[config.mk]
export PLATFORM = asap7
export DESIGN_NAME = mod5_sequence_monitor
export DESIGN_NICKNAME = d
export VERILOG_FILES = /design/src/rtl/mod5_mon_pkg.sv /design/src/rtl/mod5_sequence_monitor_sat_counter.sv /design/src/rtl/mod5_sequence_monitor.sv
export SDC_FILE = /design/constraint.sdc
export NUM_CORES = 1
export LEC_CHECK = 0
export BUFFER_PORTS_ARGS = -buffer_cell BUFx2_ASAP7_75t_R
export CORE_MARGIN = 2.5
export CORE_UTILIZATION = 40
export CORNER = BC
export CTS_BUF_LIST = BUFx8_ASAP7_75t_R BUFx16f_ASAP7_75t_R
export DETAILED_ROUTE_END_ITERATION = 6
export GPL_ROUTABILITY_DRIVEN = 0
export GPL_TIMING_DRIVEN = 0
export PLACE_DENSITY_LB_ADDON = 0.25
export SYNTH_ARGS = -nofsm -noshare
export SYNTH_HDL_FRONTEND = slang
export SYNTH_SLANG_ARGS = --single-unit
export TNS_END_PERCENT = 5
[constraint.sdc]
# times in ps, capacitances in fF
create_clock -name Clock -period 170 [get_ports Clock]
set_input_delay 17 -clock Clock [delete_from_list [all_inputs] [get_ports Clock]]
set_output_delay 17 -clock Clock [all_outputs]
set_load 1 [all_outputs]
[src/rtl/mod5_mon_pkg.sv]
// Shared definitions for the mod-5 sequence monitor: FSM state encoding,
// error codes and the mod-5 successor helper.
package mod5_mon_pkg;

   // Monitor FSM states, encoded explicitly so state values stay stable
   typedef enum logic [1:0] {
      SEARCH = 2'd0,
      LOCKED = 2'd1,
      FAULT  = 2'd2
   } mon_state_e;

   // Error codes reported on ErrCode (last error seen)
   localparam logic [1:0] ERR_NONE    = 2'b00;
   localparam logic [1:0] ERR_ILLEGAL = 2'b01;
   localparam logic [1:0] ERR_TRANS   = 2'b10;

   // Highest legal counter value
   localparam logic [2:0] MOD5_MAX = 3'd4;

   // Legal successor of a mod-5 value; anything at or above the maximum
   // folds back to zero so the function is total over 3 bits
   function automatic logic [2:0] mod5_next(input logic [2:0] v);
      logic [2:0] nextVal;
      if (v >= MOD5_MAX) begin
         nextVal = 3'd0;
      end else begin
         nextVal = v + 3'd1;
      end
      return nextVal;
   endfunction

endpackage

[src/rtl/mod5_sequence_monitor_sat_counter.sv]
// Saturating up-counter with synchronous clear. A clear and an increment
// in the same cycle leave the counter at one, so the event that coincides
// with the clear is not lost.
module sat_counter #(
   parameter int W = 8
) (
   input  logic         Clock,
   input  logic         Reset,
   input  logic         inc_i,
   input  logic         clr_i,
   output logic [W-1:0] count_o
);

   logic [W-1:0] count_q;
   logic [W-1:0] count_d;

   // Next count: clear wins over hold, increment stops at all-ones
   always_comb begin
      count_d = count_q;
      if (clr_i) begin
         count_d = inc_i ? W'(1) : '0;
      end else if (inc_i && (count_q != {W{1'b1}})) begin
         count_d = count_q + W'(1);
      end
   end

   // Count register with asynchronous reset
   always_ff @(posedge Clock or posedge Reset) begin
      if (Reset) begin
         count_q <= '0;
      end else begin
         count_q <= count_d;
      end
   end

   assign count_o = count_q;

endmodule

[src/rtl/mod5_sequence_monitor.sv]
// Monitors the 3-bit state of a mod-5 counter. It searches for a run of
// legal successor transitions, locks once the run is long enough, then
// pulses and counts every 4->0 wrap. Illegal values and broken transitions
// are reported through a sticky flag and a last-error code.
module mod5_sequence_monitor
   import mod5_mon_pkg::*;
#(
   parameter int WRAP_W   = 8,
   parameter int LOCK_CNT = 4
) (
   input  logic              Clock,
   input  logic              Reset,
   input  logic              Enable,
   input  logic [2:0]        Count,
   input  logic              Clear,
   output logic              WrapPulse,
   output logic [WRAP_W-1:0] WrapCount,
   output logic              Locked,
   output logic              ErrorSticky,
   output logic [1:0]        ErrCode
);

   localparam logic [2:0] LockTarget = 3'(LOCK_CNT);

   mon_state_e state_q;
   mon_state_e state_d;
   logic [2:0] prev_q;
   logic [2:0] prev_d;
   logic       prevValid_q;
   logic       prevValid_d;
   logic [2:0] goodRun_q;
   logic [2:0] goodRun_d;
   logic       wrapPulse_q;
   logic       errorSticky_q;
   logic [1:0] errCode_q;

   logic       legalSample;
   logic       isSuccessor;
   logic [2:0] runInc;
   logic       wrapEvent;
   logic       errEvent;
   logic [1:0] errNew;

   // Classify the current sample against the previously seen value
   always_comb begin
      legalSample = (Count <= MOD5_MAX);
      isSuccessor = prevValid_q && legalSample && (Count == mod5_next(prev_q));
      runInc      = goodRun_q + 3'd1;
   end

   // Sequence checker and lock FSM; only enabled samples move anything
   always_comb begin
      state_d     = state_q;
      prev_d      = prev_q;
      prevValid_d = prevValid_q;
      goodRun_d   = goodRun_q;
      wrapEvent   = 1'b0;
      errEvent    = 1'b0;
      errNew      = ERR_NONE;

      if (Enable) begin
         if (legalSample) begin
            prev_d      = Count;
            prevValid_d = 1'b1;
         end else begin
            prevValid_d = 1'b0;
         end

         case (state_q)
            // FAULT holds a zero run length, so its next sample behaves
            // exactly like a fresh SEARCH sample
            SEARCH, FAULT: begin
               state_d = SEARCH;
               if (!legalSample) begin
                  errEvent  = 1'b1;
                  errNew    = ERR_ILLEGAL;
                  goodRun_d = 3'd0;
               end else if (isSuccessor) begin
                  if (runInc == LockTarget) begin
                     state_d   = LOCKED;
                     goodRun_d = 3'd0;
                  end else begin
                     goodRun_d = runInc;
                  end
               end else begin
                  goodRun_d = 3'd0;
               end
            end

            LOCKED: begin
               if (isSuccessor) begin
                  wrapEvent = (prev_q == MOD5_MAX) && (Count == 3'd0);
               end else begin
                  state_d   = FAULT;
                  goodRun_d = 3'd0;
                  errEvent  = 1'b1;
                  errNew    = legalSample ? ERR_TRANS : ERR_ILLEGAL;
               end
            end

            default: begin
               state_d   = SEARCH;
               goodRun_d = 3'd0;
            end
         endcase
      end
   end

   // FSM and sample-history registers
   always_ff @(posedge Clock or posedge Reset) begin
      if (Reset) begin
         state_q     <= SEARCH;
         prev_q      <= 3'd0;
         prevValid_q <= 1'b0;
         goodRun_q   <= 3'd0;
      end else begin
         state_q     <= state_d;
         prev_q      <= prev_d;
         prevValid_q <= prevValid_d;
         goodRun_q   <= goodRun_d;
      end
   end

   // Registered wrap pulse, high for one cycle after each locked wrap
   always_ff @(posedge Clock or posedge Reset) begin
      if (Reset) begin
         wrapPulse_q <= 1'b0;
      end else begin
         wrapPulse_q <= wrapEvent;
      end
   end

   // Error reporting: a new error outranks a simultaneous Clear
   always_ff @(posedge Clock or posedge Reset) begin
      if (Reset) begin
         errorSticky_q <= 1'b0;
         errCode_q     <= ERR_NONE;
      end else if (errEvent) begin
         errorSticky_q <= 1'b1;
         errCode_q     <= errNew;
      end else if (Clear) begin
         errorSticky_q <= 1'b0;
         errCode_q     <= ERR_NONE;
      end
   end

   sat_counter #(
      .W (WRAP_W)
   ) u_wrapCounter (
      .Clock   (Clock),
      .Reset   (Reset),
      .inc_i   (wrapEvent),
      .clr_i   (Clear),
      .count_o (WrapCount)
   );

   assign WrapPulse   = wrapPulse_q;
   assign Locked      = (state_q == LOCKED);
   assign ErrorSticky = errorSticky_q;
   assign ErrCode     = errCode_q;

endmodule

# ---- After elaboration in Yosys (flattened, before gate mapping)
# Cells that the tools add are included.
dict set report totals {
  word_cells 62
  register_bits 21
  output_inout_bits 13
}
dict set report op_classes {
  eq_ne 7
  n_lt_le_gt_ge 2
  muxes 31
  n_reduce_logical 11
  add_sub_neg 3
}
# cell n
set op_table {}
lappend op_table {{2-to-1 mux 8 bit} 2}
lappend op_table {{2-to-1 mux 3 bit} 5}
lappend op_table {{2-to-1 mux 1 bit} 14}
lappend op_table {{2-to-1 mux 2 bit} 6}
lappend op_table {{adder 8 x 1 -> 8 bit (second input constant)} 1}
lappend op_table {{!= test 8 bit (second input constant)} 1}
lappend op_table {{case mux 2 bit (2 select lines)} 2}
lappend op_table {{adder 3 x 1 -> 3 bit (second input constant)} 2}
lappend op_table {{== test 3 bit (second input constant)} 2}
lappend op_table {{case mux 3 bit (2 select lines)} 1}
lappend op_table {{logical AND 1 bit} 4}
lappend op_table {{AND reduction 2 bit} 2}
lappend op_table {{nonzero test 2 bit} 2}
lappend op_table {{== test 3 bit} 1}
lappend op_table {{greater-or-equal comparator 3 bit (second input constant)} 1}
lappend op_table {{<= comparator 3 bit (second input constant)} 1}
lappend op_table {{logical NOT 3 bit} 1}
lappend op_table {{== test 2 x 1 -> 1 bit (second input constant)} 1}
lappend op_table {{== test 2 bit (second input constant)} 1}
lappend op_table {{logical NOT 2 bit} 1}
lappend op_table {{!= test 2 bit (second input constant)} 1}
lappend op_table {{case mux 1 bit (2 select lines)} 1}
lappend op_table {{OR reduction 2 bit} 1}

# ---- Logic depth before layout (Yosys ltp)
# Gate-level depths: netlist of the first run.
dict set report depth {
  word_depth 10
  ltp_mapped 6
  ltp_nobuf 5
}

# ---- Hierarchy
# Synthesis of the first run repeated with hierarchy kept, for this count alone.
dict set report unflattened {
  hier_cells 138
  hier_area_um2 18.269
}
# mod area_each_um2 seq_area_each_um2 cells_each instances
set by_module_without_submodules {}
lappend by_module_without_submodules {mod5_sequence_monitor 11.766 4.928 89 1}
lappend by_module_without_submodules {sat_counter 6.503 3.033 49 1}

# ---- Least setup slack after synthesis of the first run
# Ideal clock, no wire load.
dict set report synth_timing {
  kind {reg2reg}
  from {reg prev_q[0]}
  to {reg state_q[0]}
  period_less_slack_ps 189.9
  setup_slack_ps -19.9
  n_path_buf 0
  setup_time_ps 15.5
  path_stages_with_launch 6
  required_ps 154.5
  t_arrival_ps 174.5
  cell_sequence {DFFASRHQNx1 > XNOR2x2 > OR4x1 > AND3x1 > OR4x1 > OAI22x1}
}
dict set report synth_between {
  elab_chain_cells 7
  elab_cells_between_ends 10
  cone_classes {1 x add/sub; 1 x order compare; 2 x eq/ne; 4 x mux; 2 x reduce/logical}
}
# element line_no
set synth_lines {}
lappend synth_lines {{from (decl)} mod5_sequence_monitor.sv:27} ;# logic [2:0] prev_q;
lappend synth_lines {{from (signal assigned)} mod5_sequence_monitor.sv:118} ;# prev_q <= prev_d;
lappend synth_lines {{adder 3 x 1 -> 3 bit or greater-or-equal comparator 3 bit (tied branches)} {mod5_mon_pkg.sv:27, mod5_mon_pkg.sv:24}}
lappend synth_lines {{2-to-1 mux 3 bit *} mod5_mon_pkg.sv:24} ;# if (v >= MOD5_MAX) begin
lappend synth_lines {{== test 3 bit *} mod5_sequence_monitor.sv:47} ;# isSuccessor = prevValid_q && legalSample && (Count == mod5_next(prev_q));
lappend synth_lines {{logical AND 1 bit *} mod5_sequence_monitor.sv:47}
lappend synth_lines {{2-to-1 mux 1 bit} mod5_sequence_monitor.sv:78} ;# end else if (isSuccessor) begin
lappend synth_lines {{2-to-1 mux 1 bit} mod5_sequence_monitor.sv:74} ;# if (!legalSample) begin
lappend synth_lines {{case mux 2 bit (2 select lines)} mod5_sequence_monitor.sv:69} ;# case (state_q)
lappend synth_lines {{to (signal assigned)} mod5_sequence_monitor.sv:117} ;# state_q <= state_d;
lappend synth_lines {{to (decl)} mod5_sequence_monitor.sv:25} ;# mon_state_e state_q;
# Every way passes the cells marked *; elsewhere a longest branch is shown, timed or not.
# A chain may end at the register's enable or synchronous reset.

# ---- Final worst setup path of the first run
dict set report layout_timing {
  from {reg prev_q[1]}
  to {reg goodRun_q[0]}
}
dict set report layout_between {
  elab_chain_cells 7
  elab_cells_between_ends 10
  cone_classes {1 x add/sub; 1 x order compare; 2 x eq/ne; 4 x mux; 2 x reduce/logical}
}
# element line_no
set layout_lines {}
lappend layout_lines {{adder 3 x 1 -> 3 bit or greater-or-equal comparator 3 bit (tied branches)} {mod5_mon_pkg.sv:27, mod5_mon_pkg.sv:24}}
lappend layout_lines {{2-to-1 mux 3 bit *} mod5_mon_pkg.sv:24}
lappend layout_lines {{== test 3 bit *} mod5_sequence_monitor.sv:47}
lappend layout_lines {{logical AND 1 bit *} mod5_sequence_monitor.sv:47}
lappend layout_lines {{2-to-1 mux 3 bit} mod5_sequence_monitor.sv:78}
lappend layout_lines {{2-to-1 mux 3 bit} mod5_sequence_monitor.sv:74}
lappend layout_lines {{case mux 3 bit (2 select lines)} mod5_sequence_monitor.sv:69}
lappend layout_lines {{to (signal assigned)} mod5_sequence_monitor.sv:120} ;# goodRun_q <= goodRun_d;
lappend layout_lines {{to (decl)} mod5_sequence_monitor.sv:31} ;# logic [2:0] goodRun_q;
# Marked as above.

==> results of run 1 <==
[sequential cells by signal (all words and copies together), names as in the netlist]
register	cells
u_wrapCounter.count_o	8
goodRun_q	3
prev_q	3
ErrCode	2
state_q	2
ErrorSticky	1
WrapPulse	1
prevValid_q	1
[Yosys cell counts]
master and instances:
BUFx6f 1, AND3x1 5, OR2x2 7, OA21x2 4
XNOR2x2 2, OR3x1 10, TIEHIx1 1, DFFASRHQNx1 21
OR4x1 7, OA31x2 1, NOR2x1 3, OAI21x1 8
AND2x2 4, AO21x1 5, AO32x1 2, BUFx2 4
OAI22x1 2, BUFx3 1, AO221x1 2, AOI22x1 1
OR3x4 1, OA211x2 3, AND4x1 1, OR5x1 3
AOI21x1 6, AND3x2 1, INVx1 27, NAND2x1 5
NOR3x1 1
[cells by family after synthesis]
family / count (synthesis) / synth area share [%]
flip-flops: 21 / 42.86
AND/OR/NAND/NOR: 48 / 24.41
other: 1 / 0.2355
AO/OA/AOI/OAI: 34 / 21.59
buffers and inverters: 33 / 9.184
XOR/XNOR: 2 / 1.727
[critical path: cells and delay by family (launching register included)]
family	cells	cell delay, ps
DFF	1	45
and+or+nand+nor	3	91
buffers and inverters	1	18
AOI/OAI and AO/OA	1	14
[through the flow]
| step | power [mW] | instances | setup WS, ps | util (%) | hold WS (ps) |
|---|---|---|---|---|---|
| after floorplan | 0.2184 | 159 | -13.31 | - | 24.52 |
| after global placement | 0.2301 | 224 | -19.44 | 50.77 | 32.83 |
| after detailed placement | 0.2314 | 224 | -21.58 | 50.77 | 32.74 |
| after CTS | 0.3796 | 236 | -12.15 | 53.93 | 4.889 |
| after global routing | 0.3932 | 236 | -16.90 | 54.23 | 6.543 |
| final | 0.3801 | 236 | -11.40 | 54.23 | 6.017 |
[routing by layer]
metal  vias to the layer above  wire length, um  GRT usage [%]
M7                           -                0              0
M6                           0                0              0
M5                           0               10         0.8272
M4                          13               30          1.360
M3                          62              179          6.470
M2                         780              152          7.962
M1                         551                -              -
[power groups by stage]
stage | Combinational (mW) | Clock, mW | Sequential (mW)
6_report | 0.0934 | 0.143 | 0.143
5_1_grt | 0.0991 | 0.150 | 0.144
4_1_cts | 0.0934 | 0.143 | 0.144
3_5_place_dp | 0.0822 | 0 | 0.149
3_3_place_gp | 0.0814 | 0 | 0.149
2_1_floorplan | 0.0708 | 0 | 0.148
[layout make-up]
class,count,area share [%]
plain buffers,6,2.581
repair buffers,25,8.359
inverters,27,5.163
clock inverters,1,0.1844
flip-flops and latches,21,33.56
clock buffers,3,2.213
well taps,48,5.900
tie cells,21,3.872
multi-input cells,84,38.17
[final timing paths]
| kind | slack (ps) | from | cells past startpoint | end |
|---|---|---|---|---|
| setup / recovery | -11 | prev_q[1] | 5 | goodRun_q[0] |
| hold / removal | 6 | Count[2] | 3 | prev_q[2] |
| setup reg to reg | -11 | prev_q[1] | 5 | goodRun_q[0] |
| hold reg to reg | 37 | goodRun_q[2] | 1 | goodRun_q[2] |
| max in group asynchronous | 134 | Reset | 2 | u_wrapCounter.count_o[6] |
| min in group asynchronous | 14 | Reset | 2 | ErrorSticky |
[repair_timing]
item,4_1_cts,5_1_grt
setup buffers,7,0
gates resized for setup,6,4
setup endpoints to repair,17,17
endpoints found under the hold margin,1,0
hold buffers,1,0
pin swaps,7,4
==> flow_metrics.env, run 1 <==
export IMPL_grt_max_degree=22
export IMPL_clk_pin_slew_ps=12
export IMPL_seq_area_frac_synth_pct=42.86
export IMPL_insertion_delay_ps=35
export IMPL_drtIter0Drc=44
export IMPL_drcViolationCount=0
export IMPL_pwr_share_clk_pct=37.7
export IMPL_drv_cap=0
export IMPL_critPathCaptureType="register"
export IMPL_regArea_um2=7.961
export IMPL_nNetsFinal=196
export IMPL_vdd_drop_max_uv=5280
export IMPL_finalCritPeriodShare_pct=106.7
export IMPL_combPwrFrac_pct=24.6
export IMPL_relSlewSlack_pct=57.80
export IMPL_nFillCells=239
export IMPL_grt_setup_unrepaired="true"
export IMPL_syn_to_final_growth_pct=27.71
export IMPL_violations="setup timing"
export IMPL_netlist_area_um2=18.58
export IMPL_start_kind="register"
export IMPL_clock_path_buffers=2
export IMPL_powerDensity_mw_per_mm2=16020
export IMPL_htreeDepth=1
export IMPL_ys_seq_elements=21
export IMPL_internal_power_mw=0.2562
export IMPL_dr_pass1_iters=2
export IMPL_num_vias=1406
export IMPL_max_stage_delay_ps=45
export IMPL_wl_per_cell_um=1.576
export IMPL_leakage_nw=12.41
export IMPL_tightestPinTransition_ps=135.1
export IMPL_final_cell_mix="26 x INVx1, 21 x DFFASRHQNx1, 21 x TIEHIx1"
export IMPL_seqPwrFrac_pct=37.7
export IMPL_track_usage_pct=3.417
export IMPL_die_x_um=11.81
export IMPL_finalSetupTns_ps=-95.14
export IMPL_critical_path_arrival_ps=203
export IMPL_cts_root_buffer="BUFx8"
export IMPL_min_period_ps=181.4
export IMPL_io_pins=20
export IMPL_post_route_cell_area_um2=23.72
export IMPL_outcome="finished with violations"
export IMPL_yosysWarnings=1
export IMPL_drive_gt1_share_pct=32.45
export IMPL_dp_hpwl_um=280.5
export IMPL_hp_class="input pin to register"
export IMPL_initial_core_util_pct=42.47
export IMPL_ant_nets=0
export IMPL_final_setup_skew_ps=1.969
export IMPL_fmaxAchievable_ghz=5.513
export IMPL_cp_max_fo=7
export IMPL_die_area_um2=139.6
export IMPL_hold_viol_final=0
export IMPL_core_area_um2=43.74
export IMPL_multi_input_area_um2=9.054
export IMPL_die_h_um=11.81
export IMPL_diodes=0
export IMPL_switching_share_pct=32.58
export IMPL_grt_pass1_wl_um=632
export IMPL_cts_buffers=3
export IMPL_maxSlewViolCount=0
export IMPL_setup_ws_ps=-11.40
export IMPL_cts_tree="built"
export IMPL_p_sw_mw=0.1239
export IMPL_crit_chain="BUFx3 -> OR5x1 -> AND3x4 -> OR4x1 -> AOI22x1"
export IMPL_final_common_cell="INVx1"
export IMPL_crit_required_ps=192
export IMPL_synth_distinct_cells=29
export IMPL_viasPerCell=5.958
export IMPL_grt_pass1_vias=1345
export IMPL_cp_slowest_cell="DFFASRHQNx1"
export IMPL_postPlaceCellArea_um2=22.21
export IMPL_yosys_area_top_type="DFFASRHQNx1"
export IMPL_setup_viol=12
export IMPL_drt_total_wl_um=372
export IMPL_avgSynthCellArea_um2=0.1336
export IMPL_rows=24
export IMPL_yosysTopAreaCellShare_pct=42.86
export IMPL_ys_top_cells_by_area="DFFASRHQNx1 43%, INVx1 6.4%, OAI21x1 5.0%"
export IMPL_portBuffers=17
export IMPL_critPathKind="register to register"
export IMPL_synthCells=139
export IMPL_grt_overflow=0
export IMPL_clock_sinks=21
No activity file was read; power rests on OpenSTA's default activity.
==> run 2, diff against run 1 <==
CAP_MARGIN = 5   (was not set)
CORE_ASPECT_RATIO = 0.75   (was not set)
CORE_UTILIZATION = 51   (was 40)
==> flow_metrics.env, run 2 (synthesis results as in run 1) <==
export IMPL_outcome="finished with violations"
export IMPL_violations="setup timing"
export IMPL_critPathCaptureType="register"
export IMPL_critPathKind="register to register"
export IMPL_relSlewSlack_pct=59.85
export IMPL_worstSetupStartpoint="prev_q[1]"
export IMPL_drtIter0Drc=37
export IMPL_diodes=0
export IMPL_reg2reg_depth=5
export IMPL_fin_cells=223
export IMPL_switching_share_pct=32.28
export IMPL_maxSlewViolCount=0
export IMPL_num_vias=1396
export IMPL_setup_ws_ps=-13.28
export IMPL_clock_path_buffers=2
export IMPL_worstHoldStart="Count[2]"
export IMPL_crit_family="simple AND/OR/NAND/NOR gates"
export IMPL_total_power_mw=0.3803
export IMPL_pwr_share_clk_pct=37.6
export IMPL_leakage_nw=12.22
export IMPL_initial_core_util_pct=55.30
export IMPL_die_x_um=11.97
export IMPL_htreeDepth=1
export IMPL_portBuffers=17
export IMPL_cp_num_cells=5
export IMPL_drv_cap=0
export IMPL_powerDensity_mw_per_mm2=16330
export IMPL_combPwrFrac_pct=24.7
export IMPL_core_area_um2=33.59
export IMPL_min_period_ps=183.3
export IMPL_grt_max_degree=22
export IMPL_nNetsFinal=195
export IMPL_final_common_cell="INVx1"
export IMPL_clock_sinks=21
export IMPL_start_kind="register"
export IMPL_nFillCells=195
export IMPL_largest_register_ffs=8
export IMPL_die_h_um=10.23
export IMPL_cts_buffers=3
export IMPL_timing_hold_ws_ps=5.521
export IMPL_wl_per_cell_um=1.610
export IMPL_grt_overflow=0
export IMPL_dp_hpwl_um=281.3
export IMPL_cp_slowest_cell="DFFASRHQNx1"
export IMPL_clk_pin_slew_ps=12
export IMPL_seqPwrFrac_pct=37.7
export IMPL_rows=18
export IMPL_dr_pass1_iters=3
export IMPL_critical_path_arrival_ps=204
export IMPL_setup_viol=14
export IMPL_cts_tree="built"
export IMPL_p_sw_mw=0.1228
export IMPL_cts_root_buffer="BUFx8"
export IMPL_grt_pass1_vias=1277
export IMPL_io_pins=20
export IMPL_track_usage_pct=3.761
export IMPL_drive_gt1_share_pct=33.16
export IMPL_drt_total_wl_um=359
export IMPL_tightestPinTransition_ps=128.5
export IMPL_crit_buf_inv=0
export IMPL_syn_to_final_growth_pct=25.35
export IMPL_hold_viol_final=0
export IMPL_insertion_delay_ps=34
export IMPL_grt_setup_unrepaired="true"
export IMPL_crit_required_ps=191
export IMPL_r2r_start="prev_q[1]"
export IMPL_ant_nets=0
export IMPL_crit_top_cell="OR4x1"
export IMPL_internal_power_mw=0.2575
export IMPL_grt_pass1_wl_um=592
export IMPL_fmaxAchievable_ghz=5.456
export IMPL_max_stage_delay_ps=47
export IMPL_dp_cells=212
export IMPL_final_cell_mix="25 x INVx1, 21 x DFFASRHQNx1, 21 x TIEHIx1"
export IMPL_final_setup_skew_ps=1.712
export IMPL_drcViolationCount=0
export IMPL_viasPerCell=6.260
export IMPL_crit_chain="XNOR2x2 -> OR4x1 -> AND3x4 -> OR4x1 -> AOI22x1"
export IMPL_finalCritPeriodShare_pct=107.8
export IMPL_die_area_um2=122.4
export IMPL_worstHoldPathCells=3
export IMPL_vdd_drop_max_uv=5760
export IMPL_cp_max_fo=6
export IMPL_hp_class="input pin to register"
==> run 2: cell types whose count changed in the layout (fill, tap and decap cells not counted) <==
cell    delta
BUFx3      -1
OR3x1      -1
INVx1      -1
OR3x2      +1
BUFx6f     -1
INVx2      +1
BUFx4f     +1
==> run 2: final timing paths <==
path | endpoint | slack, ps
setup / recovery | goodRun_q[0] | -13
hold / removal | prev_q[2] | 6
setup reg to reg | goodRun_q[0] | -13
hold reg to reg | goodRun_q[2] | 38
max in group asynchronous | goodRun_q[0] | 136
min in group asynchronous | u_wrapCounter.count_o[0] | 13
==> run 2: timing repair <==
item                                    in CTS  in global routing
setup buffers                                6                  0
gates cloned                                 0                  0
endpoints found under the setup margin      17                 17
endpoints found under the hold margin        1                  0
pin swaps                                   12                  4
hold buffers                                 1                  0
gates resized for setup                      7                  3
==> run 2: stage by stage <==
step                setup TNS [ps]  setup WS [ps]  util (%)  area (um2)
floorplan                   -88.23         -13.31         -       19.57
global placement            -192.1         -19.60     65.06       21.86
detailed placement          -208.9         -21.75     65.06       21.86
CTS                         -96.20         -12.59     69.05       23.20
global route                -157.1         -15.77     69.31       23.28
finish                      -111.2         -13.28     69.31       23.28
==> run 2: worst min-delay path, stage by stage <==
cell	delay, ps
BUFx3	15
INVx1	12
AOI21x1	8
==> run 2: area by class of cell <==
class	instances	area (um2)	area share (%)
well taps	36	1.050	4.508
clock inverters	1	0.05832	0.2505
inverters	27	1.225	5.260
plain buffers	6	0.6124	2.630
clock buffers	3	0.5249	2.254
tie cells	21	0.9185	3.945
flip-flops and latches	21	7.961	34.19
repair buffers	24	1.866	8.015
multi-input cells	84	9.069	38.95
==> run 2: power groups by stage <==
stage | clock, mW | combinational [mW] | sequential [mW]
after floorplan | 0 | 0.0708 | 0.148
after global placement | 0 | 0.0813 | 0.149
after detailed placement | 0 | 0.0825 | 0.149
after CTS | 0.145 | 0.0942 | 0.143
after global routing | 0.150 | 0.0990 | 0.144
final | 0.143 | 0.0940 | 0.143
==> run 2: routing by layer <==
| layer | routed length, um | vias up | GRT usage (%) |
|---|---|---|---|
| M2 | 148 | 763 | 8.738 |
| M4 | 42 | 10 | 2.173 |
| M7 | 0 | - | 0 |
| M1 | - | 549 | - |
| M6 | 0 | 0 | 0 |
| M3 | 160 | 74 | 6.591 |
| M5 | 8 | 0 | 0.9336 |
